`src/rtl/pipe_ctrl.sv`:
```
// pipe_ctrl: 5-stage pipeline sequencer (stall/flush/redirect plus memory-wait watchdog).
// Optional performance counters are enabled with `define PIPE_CTRL_PERF_EN.
`default_nettype none

module pipe_ctrl #(
  parameter int XLEN        = 32,
  parameter int TMO_W       = 8,
  parameter int MEM_TIMEOUT = 200
) (
  input  logic            clk,
  input  logic            reset,
  input  logic            hazard_stall,
  input  logic            branch_taken,
  input  logic [XLEN-1:0] branch_target,
  input  logic            dmem_req,
  input  logic            dmem_ack,
  output logic            pc_en,
  output logic            if_id_en,
  output logic            id_exe_en,
  output logic            exe_mem_en,
  output logic            mem_wb_en,
  output logic            if_id_flush,
  output logic            id_exe_flush,
  output logic            redirect_valid,
  output logic [XLEN-1:0] redirect_pc,
`ifdef PIPE_CTRL_PERF_EN
  output logic [31:0]     hazard_cycles,
  output logic [31:0]     mem_wait_cycles,
`endif
  output logic            mem_timeout_err
);

  typedef enum logic [1:0] {
    ST_RUN      = 2'd0,
    ST_MEM_WAIT = 2'd1,
    ST_REDIRECT = 2'd2,
    ST_ERROR    = 2'd3
  } state_t;

  localparam logic [TMO_W-1:0] TMO_LIMIT = TMO_W'(MEM_TIMEOUT);

  state_t            state, state_n;
  logic [TMO_W-1:0]  wait_cnt, wait_cnt_n;
  logic [XLEN-1:0]   rpc_n;
  logic [4:0]        en;        // {pc, if_id, id_exe, exe_mem, mem_wb}
  logic              hazard_evt;
  logic              mem_stall;

  assign mem_stall = dmem_req && !dmem_ack;

  always_ff @(posedge clk) begin
    if (reset) begin
      state       <= ST_RUN;
      wait_cnt    <= '0;
      redirect_pc <= '0;
    end else begin
      state       <= state_n;
      wait_cnt    <= wait_cnt_n;
      redirect_pc <= rpc_n;
    end
  end

  always_comb begin
    state_n         = state;
    wait_cnt_n      = wait_cnt;
    rpc_n           = redirect_pc;
    en              = 5'b00000;
    if_id_flush     = 1'b0;
    id_exe_flush    = 1'b0;
    redirect_valid  = 1'b0;
    mem_timeout_err = 1'b0;
    hazard_evt      = 1'b0;

    case (state)
      ST_RUN: begin
        if (mem_stall) begin
          state_n    = ST_MEM_WAIT;
          wait_cnt_n = TMO_W'(1);
        end else if (branch_taken) begin
          en           = 5'b11111;
          if_id_flush  = 1'b1;
          id_exe_flush = 1'b1;
          rpc_n        = branch_target;
          state_n      = ST_REDIRECT;
        end else if (hazard_stall) begin
          // Hold PC and IF/ID, inject a bubble into ID/EXE, let older stages drain.
          en           = 5'b00111;
          id_exe_flush = 1'b1;
          hazard_evt   = 1'b1;
        end else begin
          en = 5'b11111;
        end
      end

      ST_MEM_WAIT: begin
        if (dmem_ack) begin
          en         = 5'b11111;
          state_n    = ST_RUN;
          wait_cnt_n = '0;
        end else if (wait_cnt == TMO_LIMIT) begin
          state_n = ST_ERROR;
        end else if (wait_cnt != {TMO_W{1'b1}}) begin
          wait_cnt_n = wait_cnt + 1'b1;
        end
      end

      ST_REDIRECT: begin
        redirect_valid = 1'b1;
        if_id_flush    = 1'b1;
        // The redirect itself always completes; only MEM and WB hold on a stall.
        if (mem_stall) begin
          en         = 5'b11100;
          state_n    = ST_MEM_WAIT;
          wait_cnt_n = TMO_W'(1);
        end else begin
          en      = 5'b11111;
          state_n = ST_RUN;
        end
      end

      default: begin
        mem_timeout_err = 1'b1;
      end
    endcase

    if (reset) begin
      en              = 5'b00000;
      if_id_flush     = 1'b1;
      id_exe_flush    = 1'b1;
      redirect_valid  = 1'b0;
      mem_timeout_err = 1'b0;
      hazard_evt      = 1'b0;
    end
  end

  assign pc_en      = en[4];
  assign if_id_en   = en[3];
  assign id_exe_en  = en[2];
  assign exe_mem_en = en[1];
  assign mem_wb_en  = en[0];

`ifdef PIPE_CTRL_PERF_EN
  always_ff @(posedge clk) begin
    if (reset) begin
      hazard_cycles   <= '0;
      mem_wait_cycles <= '0;
    end else begin
      if (hazard_evt) hazard_cycles <= hazard_cycles + 32'd1;
      if (state == ST_MEM_WAIT) mem_wait_cycles <= mem_wait_cycles + 32'd1;
    end
  end
`endif

endmodule

`default_nettype wire
```
`config.mk`:
```
export PLATFORM = asap7
export DESIGN_NAME = pipe_ctrl
export DESIGN_NICKNAME = d
export VERILOG_FILES = /design/src/rtl/pipe_ctrl.sv
export SDC_FILE = /design/constraint.sdc
export NUM_CORES = 1
export LEC_CHECK = 0
export BUFFER_PORTS_ARGS = -buffer_cell BUFx2_ASAP7_75t_R
export CORE_UTILIZATION = 40
export CORNER = TC
export CTS_CLUSTER_SIZE = 20
export DETAILED_ROUTE_END_ITERATION = 12
export PLACE_DENSITY = 0.66
export REMOVE_ABC_BUFFERS = 1
export SETUP_SLACK_MARGIN = 2.0
export SKIP_LAST_GASP = 1
export SLEW_MARGIN = 20
export SYNTH_ARGS = -nofsm -noshare
export SYNTH_HDL_FRONTEND = slang
export SYNTH_SLANG_ARGS = --single-unit
```
`constraint.sdc`:
```
# times in ps, capacitances in fF
create_clock -name clk -period 610 [get_ports clk]
set_clock_uncertainty 15 [all_clocks]
set_input_delay 61 -clock clk [delete_from_list [all_inputs] [get_ports clk]]
set_output_delay 61 -clock clk [all_outputs]
set_load 5 [all_outputs]
```
==> results of run 1 <==
## cells in the final DEF, fill, tap and decap left out
cell,n
NAND2x1,9
OA21x2,7
OR4x1,3
AO32x1,1
AND2x2,3
OR2x2,4
BUFx6f,2
AOI21x1,2
BUFx2,83
AOI22x1,1
AO21x1,43
AND4x1,3
AO221x1,1
NOR3x1,1
OA31x2,1
AO33x2,1
INVx1,50
OA211x2,39
BUFx3,1
NOR2x1,2
DFFHQNx1,42
AND3x1,8
OR3x1,4
AND5x1,3
BUFx10,2
## metal layers
layer,track usage [%],up-vias
M3,12.9,144
M1,-,986
M6,0,0
M5,2.66,0
M4,2.34,44
M2,15.5,1208
M7,0,-
## metrics by stage
step	cell area (um2)	setup WS, ps
floorplan	28.2	216
global placement	35.8	214
detailed placement	35.8	214
CTS	36.6	233
global route	36.9	227
finish	36.9	239
## final cells by class
class | instances | area, um2
inverter | 50 | 2.19
timing repair buffer | 81 | 6.07
sequential | 42 | 12.2
fill | 404 | 35.0
multi-input combinational | 136 | 13.8
tap | 62 | 1.81
clock buffer | 7 | 0.773
## synthesized netlist by cell type
cell / count / area (um2)
OR2x2: 4 / 0.350
OA31x2: 1 / 0.219
AOI21x1: 2 / 0.233
AO221x1: 1 / 0.146
OR4x1: 3 / 0.306
BUFx3: 7 / 0.612
BUFx2: 12 / 0.875
DFFHQNx1: 42 / 12.2
INVx1: 50 / 2.19
NOR2x1: 2 / 0.175
AND5x1: 3 / 0.350
NAND2x1: 9 / 0.787
NOR3x1: 1 / 0.160
AO21x1: 43 / 3.76
OA21x2: 7 / 0.714
AO33x2: 1 / 0.146
AO32x1: 1 / 0.117
AND3x1: 8 / 0.700
OA211x2: 39 / 4.55
AOI22x1: 1 / 0.146
OR3x1: 4 / 0.350
AND2x2: 3 / 0.262
BUFx6f: 2 / 0.292
AND4x1: 3 / 0.306
## kinds of logic after synthesis
family | Yosys count
flops | 42
buf+inv | 71
simple gates | 40
compound gates | 96
## state kept, by name, indices dropped and copies added, names as in the netlist
register	flops
redirect_pc	32
state	2
wait_cnt	8
## worst paths after layout
kind,cells past startpoint,endpoint
setup / recovery,4,if_id_flush
hold reg to reg,2,wait_cnt[7]
hold / removal,2,state[0]
setup reg to reg,4,redirect_pc[11]
## report_power, final
group          switching, mW  internal [mW]  leakage [nW]
Sequential           0.00304         0.0900          9.42
Combinational         0.0331         0.0260          21.6
Clock                 0.0261         0.0221         0.955
Total                 0.0622          0.138          32.0
==> flow_summary.json, run 1 <==
{
  "status": "complete, no violations",
  "cts_max_level": 2,
  "cts_sinks": 42,
  "drt-m2-wl_um": 261,
  "m4_wirelength_um": 63,
  "initial_core_util_pct": 41.7,
  "worstPathRequired_ps": 534,
  "synth_cells": 249,
  "grt_pass1_wl_mm": 1.01,
  "setup_tns_ps": 0,
  "grtUsageTotal_pct": 6.81,
  "min_path_type": "in2reg",
  "syn_area_per_cell_um2": 0.120,
  "antenna_cells": 0,
  "cap_violations": 0,
  "area_growth_syn_to_layout_pct": 22.9,
  "ys_seq_elements": 42,
  "yosysUniqueCellTypes": 24,
  "detail-route-antenna-nets": 0,
  "cellLeakagePower_nw": 32.0,
  "finalCritPeriodShare_pct": 60.8,
  "setup_violations": 0,
  "die_area_um2": 114,
  "ir_drop_mv": 1.67,
  "min-delay-start": "reset",
  "rows": 31,
  "clock_latency_ps": 53,
  "wirelength_um": 636,
  "r2r_slack_ps": 241,
  "ys_seq_area_share_pct": 40.8,
  "cts_resized": 0,
  "grt_pass1_vias": 2295,
  "rsz0062_at_grt": "no",
  "holdWs_ps": 4.60,
  "cp_data_arrival_time_ps": 295,
  "critical_path_class": "reg2out",
  "synth_fa_ha_area_share_pct": 0,
  "r2r-start": "state[1]",
  "drive_gt1_share_pct": 45.3,
  "worstPathMaxFanout": 36,
  "path_buf_inv": 2,
  "ios": 79,
  "clkTransAtPathRegs_ps": 37,
  "path_cells": "AND3x1 > BUFx3 > AO221x1 > BUFx2",
  "cp_slowest_stage_delay_ps": 90,
  "cts_tree": "done",
  "syn-cell-area_um2": 30.0,
  "viasPerCell": 6.30,
  "numCtsBuffers": 5,
  "synth-warning-count": 1,
  "power_mw": 0.200,
  "top_layer_used": "M5",
  "first_iter_violations": 85,
  "num_vias": 2382,
  "hpwl_um": 456,
  "cts_setup_buffers": 0,
  "synthXorXnorAreaFrac_pct": 0,
  "start_kind": "flip-flop",
  "remaining_drc_errors": 0,
  "firstDrtPassIters": 4,
  "cp_top_family": "flip-flops",
  "period_needed_ps": 371,
  "slew_headroom_pct": 35.6,
  "slowest_stage": "DFFHQNx1",
  "dieHeight_um": 10.7,
  "port_buffers": 78,
  "synth_comb_area_leader": "compound AO/OA/AOI/OAI gates",
  "root_buffer": "BUFx2",
  "wl_per_cell_um": 1.68,
  "die_w_um": 10.7,
  "finalHoldViolations": 0,
  "synthSimpleGateAreaFrac_pct": 12.5,
  "startpoint": "state[1]",
  "gp_congestion": 0.508,
  "endpoint_kind": "output pin",
  "final_cell_count_no_fill": 378,
  "grt_max_degree": 45,
  "fmax_mhz": 2700,
  "cts.path.max_buffers": 2,
  "synth_compound_area_share_pct": 33.4,
  "finalMaxSlewViolations": 0,
  "p_per_area_nw_per_um2": 5440,
  "grt_overflow": 0,
  "hold_buffers": 0,
  "dp.cells": 369,
  "core_um2": 71.9,
  "post-route-util_pct": 51.3,
  "tightest_slew_ps": 206,
  "wl_m3_um": 278,
  "nets": 354
}
Note: power is estimated with default switching activity, not from simulation.
==> inputs of run 2 (changes only) <==
--- a/config.mk
+++ b/config.mk
@@ -5,12 +5,13 @@
 export SDC_FILE = /design/constraint.sdc
 export NUM_CORES = 1
 export LEC_CHECK = 0
+export ABC_AREA = 1
 export BUFFER_PORTS_ARGS = -buffer_cell BUFx2_ASAP7_75t_R
 export CORE_UTILIZATION = 40
 export CORNER = TC
 export CTS_CLUSTER_SIZE = 20
 export DETAILED_ROUTE_END_ITERATION = 12
-export PLACE_DENSITY = 0.66
+export PLACE_DENSITY = 0.68
 export REMOVE_ABC_BUFFERS = 1
 export SETUP_SLACK_MARGIN = 2.0
 export SKIP_LAST_GASP = 1
==> constraint.sdc (replaced) <==
# times in ps, capacitances in fF
create_clock -name clk -period 340 [get_ports clk]
set_clock_uncertainty 15 [all_clocks]
set_input_delay 34 -clock clk [delete_from_list [all_inputs] [get_ports clk]]
set_output_delay 34 -clock clk [all_outputs]
set_load 5 [all_outputs]
==> run 2 against run 1 <==
Against the previous run:
- area after synthesis grew 9.9%
- worst setup slack lost 220 ps
- total power up 99%
- synthesized cell count increased by 2.4%
- worst hold slack gained 1.4 ps
- global-route usage is 0.12 points lower
- critical path depth increased by 3
- core utilization grew 4.9 points
- combinational power up 110%
- clock-buffer cell count did not move
- cell area increased by 23%
- non-clock buffer count increased by 72
==> flow_summary.json, run 2 <==
{
  "synth.top_cell.area_share_pct": 37.2,
  "tightest_slew_ps": 129,
  "hpwl_um": 456,
  "multiInputGateArea_um2": 16.2,
  "critical_path_class": "reg2out",
  "grt_pass1_wl_mm": 1.09,
  "syn-cell-area_um2": 33.0,
  "fmax_mhz": 3090,
  "synth_compound_area_share_pct": 33.0,
  "internal_power_mw": 0.262,
  "p_switching_mw": 0.137,
  "yosysUniqueCellTypes": 25,
  "dieHeight_um": 11.1,
  "grtUsageTotal_pct": 6.70,
  "fin_ws_ps": 16.4,
  "die_w_um": 11.1,
  "async_reset_ff_share_pct": 0,
  "setup_violations": 0,
  "finalCritPeriodShare_pct": 95.2,
  "cts.path.max_buffers": 2,
  "cellLeakagePower_nw": 37.4,
  "cp_slowest_stage_delay_ps": 61,
  "viasPerCell": 5.47,
  "ys_seq_elements": 42,
  "fill_cells": 456,
  "area_growth_syn_to_layout_pct": 37.0,
  "wirelength_um": 626,
  "nets": 439,
  "synthFlopType": "DFFHQNx1",
  "power_frac_comb_pct": 31.8,
  "start_kind": "flip-flop",
  "synth-warning-count": 1,
  "grt_pass1_vias": 2665,
  "clock_latency_ps": 54,
  "final_cell_count_no_fill": 468,
  "p_per_area_nw_per_um2": 8840,
  "rsz0062_at_grt": "no",
  "regArea_um2": 12.3,
  "core_um2": 80.4,
  "synth_top_area_cell": "DFFHQNx1",
  "grt_overflow": 0,
  "firstDrtPassIters": 3,
  "ys_top_cells_by_area": "DFFHQNx1, AOI21x1, OAI21x1, INVx1, NAND2x1",
  "path_cells": "INVx1 > NOR2x1 > NAND2x1 > NAND2x1 > OA21x2 > OA21x2 > BUFx2",
  "drt-m2-wl_um": 222,
  "root_buffer": "BUFx2",
  "synth_common_cells": "INVx1, AOI21x1, DFFHQNx1, OAI21x1, NAND2x1",
  "m4_wirelength_um": 73,
  "swShare_pct": 34.3,
  "syn_area_per_cell_um2": 0.129,
  "setup_tns_ps": 0,
  "detail-route-antenna-nets": 0,
  "cp_data_arrival_time_ps": 275,
  "dp_slack_ps": 50.8,
  "cts_max_level": 2,
  "wl_m3_um": 293,
  "dp.cells": 389,
  "post-route-util_pct": 56.2,
  "finalHoldViolations": 0,
  "grt_max_degree": 65,
  "rows": 33,
  "min_path_type": "in2reg",
  "first_iter_violations": 25,
  "synth_fa_ha_area_share_pct": 0,
  "remaining_drc_errors": 0,
  "placed_cell_area_um2": 39.0,
  "most-common-layout-cells": "BUFx2, INVx1, AOI21x1, OAI21x1, DFFHQNx1",
  "ios": 79,
  "period_needed_ps": 324,
  "wl_per_cell_um": 1.34,
  "worstPathMaxFanout": 3,
  "port_buffers": 78,
  "yosysMostFrequentCell": "INVx1",
  "die_area_um2": 123,
  "finalInstanceArea_um2": 45.2,
  "antenna_cells": 0,
  "initial_core_util_pct": 41.0,
  "cts_tree": "done",
  "synth_cells": 255,
  "power_mw": 0.399,
  "ys_seq_area_share_pct": 37.2,
  "top_regs": "redirect_pc (32), wait_cnt (8), state (2)",
  "endpoint_kind": "output pin",
  "cap_violations": 0,
  "ir_drop_mv": 2.41,
  "layout_commonest_cell": "BUFx2",
  "synthXorXnorAreaFrac_pct": 0.487,
  "drive_gt1_share_pct": 45.3,
  "holdWs_ps": 5.95,
  "synthSimpleGateAreaFrac_pct": 15.7,
  "top_register": "redirect_pc",
  "clkTransAtPathRegs_ps": 40,
  "p_clk_share_pct": 24.5,
  "cts_sinks": 42,
  "slew_headroom_pct": 59.6,
  "finalMaxSlewViolations": 0,
  "largest_reg_flops": 32,
  "sequentialPowerShare_pct": 43.6,
  "worstPathRequired_ps": 291,
  "num_vias": 2562,
  "status": "complete, no violations",
  "numCtsBuffers": 5,
  "slowest_stage": "DFFHQNx1",
  "gp_congestion": 0.530,
  "synth_comb_area_leader": "compound AO/OA/AOI/OAI gates"
}
[run 2: cell count changes in the layout (fill, tap and decap cells not counted), sizes merged, moves of 11 or more]
cell	previous run	this run
OA211	39	0
OAI21	0	42
AOI21	2	45
BUF	88	160
AO21	43	6
NOR2	2	13
NAND2	9	24
[run 2: timing repair]
| item | 4_1_cts | 5_1_grt |
|---|---|---|
| pin swaps | 0 | 1 |
| hold buffers | 67 | 0 |
| setup buffers | 1 | 3 |
| hold endpoints to repair | 40 | 0 |
| endpoints found under the setup margin | 3 | 2 |
| gates resized for setup | 0 | 1 |
[run 2: power groups by stage]
stage                     Clock (mW)  Combinational, mW  Sequential (mW)
after floorplan                    0             0.0816            0.181
after global placement             0              0.111            0.181
after detailed placement           0              0.111            0.182
after CTS                     0.0998              0.126            0.174
after global routing           0.103              0.133            0.175
final                         0.0978              0.127            0.174
[run 2: logic make-up (layout without fill, tap and decap cells)]
| family | count (synthesis) | in the layout |
|---|---|---|
| compound gates | 95 | 95 |
| buf+inv | 67 | 214 |
| simple gates | 50 | 50 |
| flops | 42 | 42 |
| xor+xnor | 1 | 1 |
[run 2: worst paths after layout]
kind / start / to / slack [ps] / cells after the start
worst max-delay path: state[1] / pc_en / 16 / 7
worst min-delay path: branch_taken / state[1] / 6 / 5
worst max register to register: state[1] / redirect_pc[25] / 46 / 7
worst min register to register: redirect_pc[7] / redirect_pc[7] / 36 / 1
[run 2: worst max-delay path: cells and delay by family, from the launching register on]
kind / cells / cell delay (ps)
DFF: 1 / 61
AOI/OAI and AO/OA: 2 / 46
and+or+nand+nor: 3 / 62
buffers and inverters: 2 / 50
[run 2: layout make-up]
type | count | share of cell area, %
multi-input cells | 146 | 35.9
flip-flops and latches | 42 | 27.2
clock inverters | 1 | 0.161
well taps | 66 | 4.26
inverters | 53 | 5.36
repair buffers | 153 | 25.2
clock buffers | 7 | 1.94
[run 2: metal layers]
layer	vias to the layer above	track usage [%]	part of all wire, %
M2	1294	12.8	35
M5	0	2.53	5.8
M1	1094	-	-
M6	0	0	0
M3	126	13.1	47
M4	48	4.53	12
M7	-	0	0
==> inputs of run 3 (changes only) <==
--- a/config.mk
+++ b/config.mk
@@ -7,11 +7,14 @@
 export LEC_CHECK = 0
 export ABC_AREA = 1
 export BUFFER_PORTS_ARGS = -buffer_cell BUFx2_ASAP7_75t_R
-export CORE_UTILIZATION = 40
+export CELL_PAD_IN_SITES_DETAIL_PLACEMENT = 1
+export CELL_PAD_IN_SITES_GLOBAL_PLACEMENT = 2
+export CORE_ASPECT_RATIO = 0.75
+export CORE_UTILIZATION = 29
 export CORNER = TC
 export CTS_CLUSTER_SIZE = 20
 export DETAILED_ROUTE_END_ITERATION = 12
-export PLACE_DENSITY = 0.68
+export PLACE_DENSITY_LB_ADDON = 0.1
 export REMOVE_ABC_BUFFERS = 1
 export SETUP_SLACK_MARGIN = 2.0
 export SKIP_LAST_GASP = 1
==> run 3 against run 2 <==
Against the previous run:
- core utilization decreased by 15 points
- routed wire length increased by 17%
- register-to-register slack improved by 14 ps
- critical path type unchanged
- largest cell class unchanged
- highest routed layer unchanged
==> flow_summary.json, run 3 (same netlist as run 2, synthesis figures left out) <==
{
  "top_register": "redirect_pc",
  "placed_cell_area_um2": 39.0,
  "slowest_stage": "DFFHQNx1",
  "tightest_slew_ps": 104,
  "start_kind": "flip-flop",
  "wl_per_cell_um": 1.57,
  "finalCritPeriodShare_pct": 94.7,
  "clkTransAtPathRegs_ps": 24,
  "rows": 33,
  "grt_max_degree": 65,
  "regArea_um2": 12.3,
  "cp_data_arrival_time_ps": 273,
  "numCtsBuffers": 5,
  "fmax_mhz": 3110,
  "clock_latency_ps": 56,
  "die_w_um": 14.3,
  "detail-route-antenna-nets": 0,
  "grt_pass1_vias": 2634,
  "period_needed_ps": 322,
  "cts_sinks": 42,
  "initial_core_util_pct": 30.2,
  "grtUsageTotal_pct": 5.90,
  "top_layer_used": "M5",
  "critical_path_class": "reg2out",
  "fill_cells": 732,
  "cp_slowest_stage_delay_ps": 60,
  "setup_tns_ps": 0,
  "core_um2": 109,
  "dieHeight_um": 11.2,
  "drive_gt1_share_pct": 45.3,
  "worstPathRequired_ps": 291,
  "port_buffers": 78,
  "cts_tree": "done",
  "top_regs": "redirect_pc (32), wait_cnt (8), state (2)",
  "root_buffer": "BUFx4",
  "finalInstanceArea_um2": 45.1,
  "endpoint_kind": "output pin",
  "area_growth_syn_to_layout_pct": 36.9,
  "nets": 438,
  "cts_max_level": 2,
  "min-delay-start": "branch_taken",
  "gp_congestion": 0.534,
  "cts.path.max_buffers": 2,
  "hpwl_um": 530,
  "path_cells": "INVx2 > NOR2x1 > NAND2x1 > NAND2x1 > OA21x2 > OA21x2 > BUFx2",
  "wl_m3_um": 317,
  "viasPerCell": 5.45,
  "rsz0062_at_grt": "no",
  "status": "complete, no violations",
  "dp.cells": 389,
  "cellLeakagePower_nw": 37.5,
  "ir_drop_mv": 2.32,
  "p_per_area_nw_per_um2": 8870,
  "cap_violations": 0,
  "post-route-util_pct": 41.3,
  "multiInputGateArea_um2": 16.2,
  "grt_pass1_wl_mm": 1.22,
  "remaining_drc_errors": 0,
  "setup_violations": 0,
  "ios": 79,
  "startpoint": "state[1]",
  "wirelength_um": 730,
  "finalMaxSlewViolations": 0,
  "grt_overflow": 0,
  "min_path_type": "in2reg",
  "drt-m2-wl_um": 319,
  "first_iter_violations": 65,
  "largest_reg_flops": 32,
  "r2r-start": "state[0]",
  "firstDrtPassIters": 2,
  "most-common-layout-cells": "BUFx2, INVx1, AOI21x1, OAI21x1, DFFHQNx1",
  "final_cell_count_no_fill": 466,
  "num_vias": 2539,
  "m4_wirelength_um": 56,
  "layout_commonest_cell": "BUFx2",
  "die_area_um2": 161,
  "antenna_cells": 0,
  "worstPathMaxFanout": 3,
  "finalHoldViolations": 0,
  "slew_headroom_pct": 67.5
}
## run 3: repair_timing
| item | in CTS | in global routing |
|---|---|---|
| setup buffers | 0 | 3 |
| pin swaps | 0 | 1 |
| hold buffers | 67 | 0 |
| gates resized for setup | 1 | 1 |
| setup endpoints to repair | 2 | 2 |
| gates cloned | 0 | 0 |
| endpoints found under the hold margin | 40 | 0 |
## run 3: worst paths after layout
| kind | endpoint | slack [ps] | cells past startpoint |
|---|---|---|---|
| worst min register to register | redirect_pc[7] | 37 | 1 |
| worst max register to register | redirect_pc[22] | 60 | 6 |
| worst max-delay path | pc_en | 18 | 7 |
| worst min-delay path | state[1] | 7 | 5 |
## run 3: per-stage QoR
| stage | hold slack [ps] | setup slack (ps) | power (mW) |
|---|---|---|---|
| 2_1_floorplan | 13.7 | -45.0 | 0.263 |
| 3_3_place_gp | 37.6 | 68.2 | 0.295 |
| 3_5_place_dp | 38.2 | 63.5 | 0.295 |
| 4_1_cts | 5.69 | 4.78 | 0.405 |
| 5_1_grt | 7.85 | 3.88 | 0.415 |
| 6_report | 6.94 | 18.1 | 0.400 |
## run 3: layout make-up
class / count / area share, %
inverter: 53 / 5.40
timing repair buffer: 152 / 25.2
sequential: 42 / 27.2
clock buffer: 7 / 2.04
tap: 66 / 4.27
multi-input combinational: 146 / 35.9
## run 3: power by group
part,switching [mW],internal [mW]
clock,0.0474,0.0513
sequential,0.0103,0.165
combinational,0.0771,0.0494
total,0.135,0.265
## run 3: metal layers
layer | GRT usage, % | vias to the layer above
M7 | 0 | -
M6 | 0 | 0
M5 | 1.89 | 0
M4 | 2.95 | 38
M3 | 11.2 | 109
M2 | 12.8 | 1301
M1 | - | 1091
## run 3: critical path: cells and delay by family, from the launching register on
| kind | cells | cell delay (ps) |
|---|---|---|
| and+or+nand+nor | 3 | 64 |
| DFF | 1 | 60 |
| AOI/OAI and AO/OA | 2 | 47 |
| buffers and inverters | 2 | 45 |
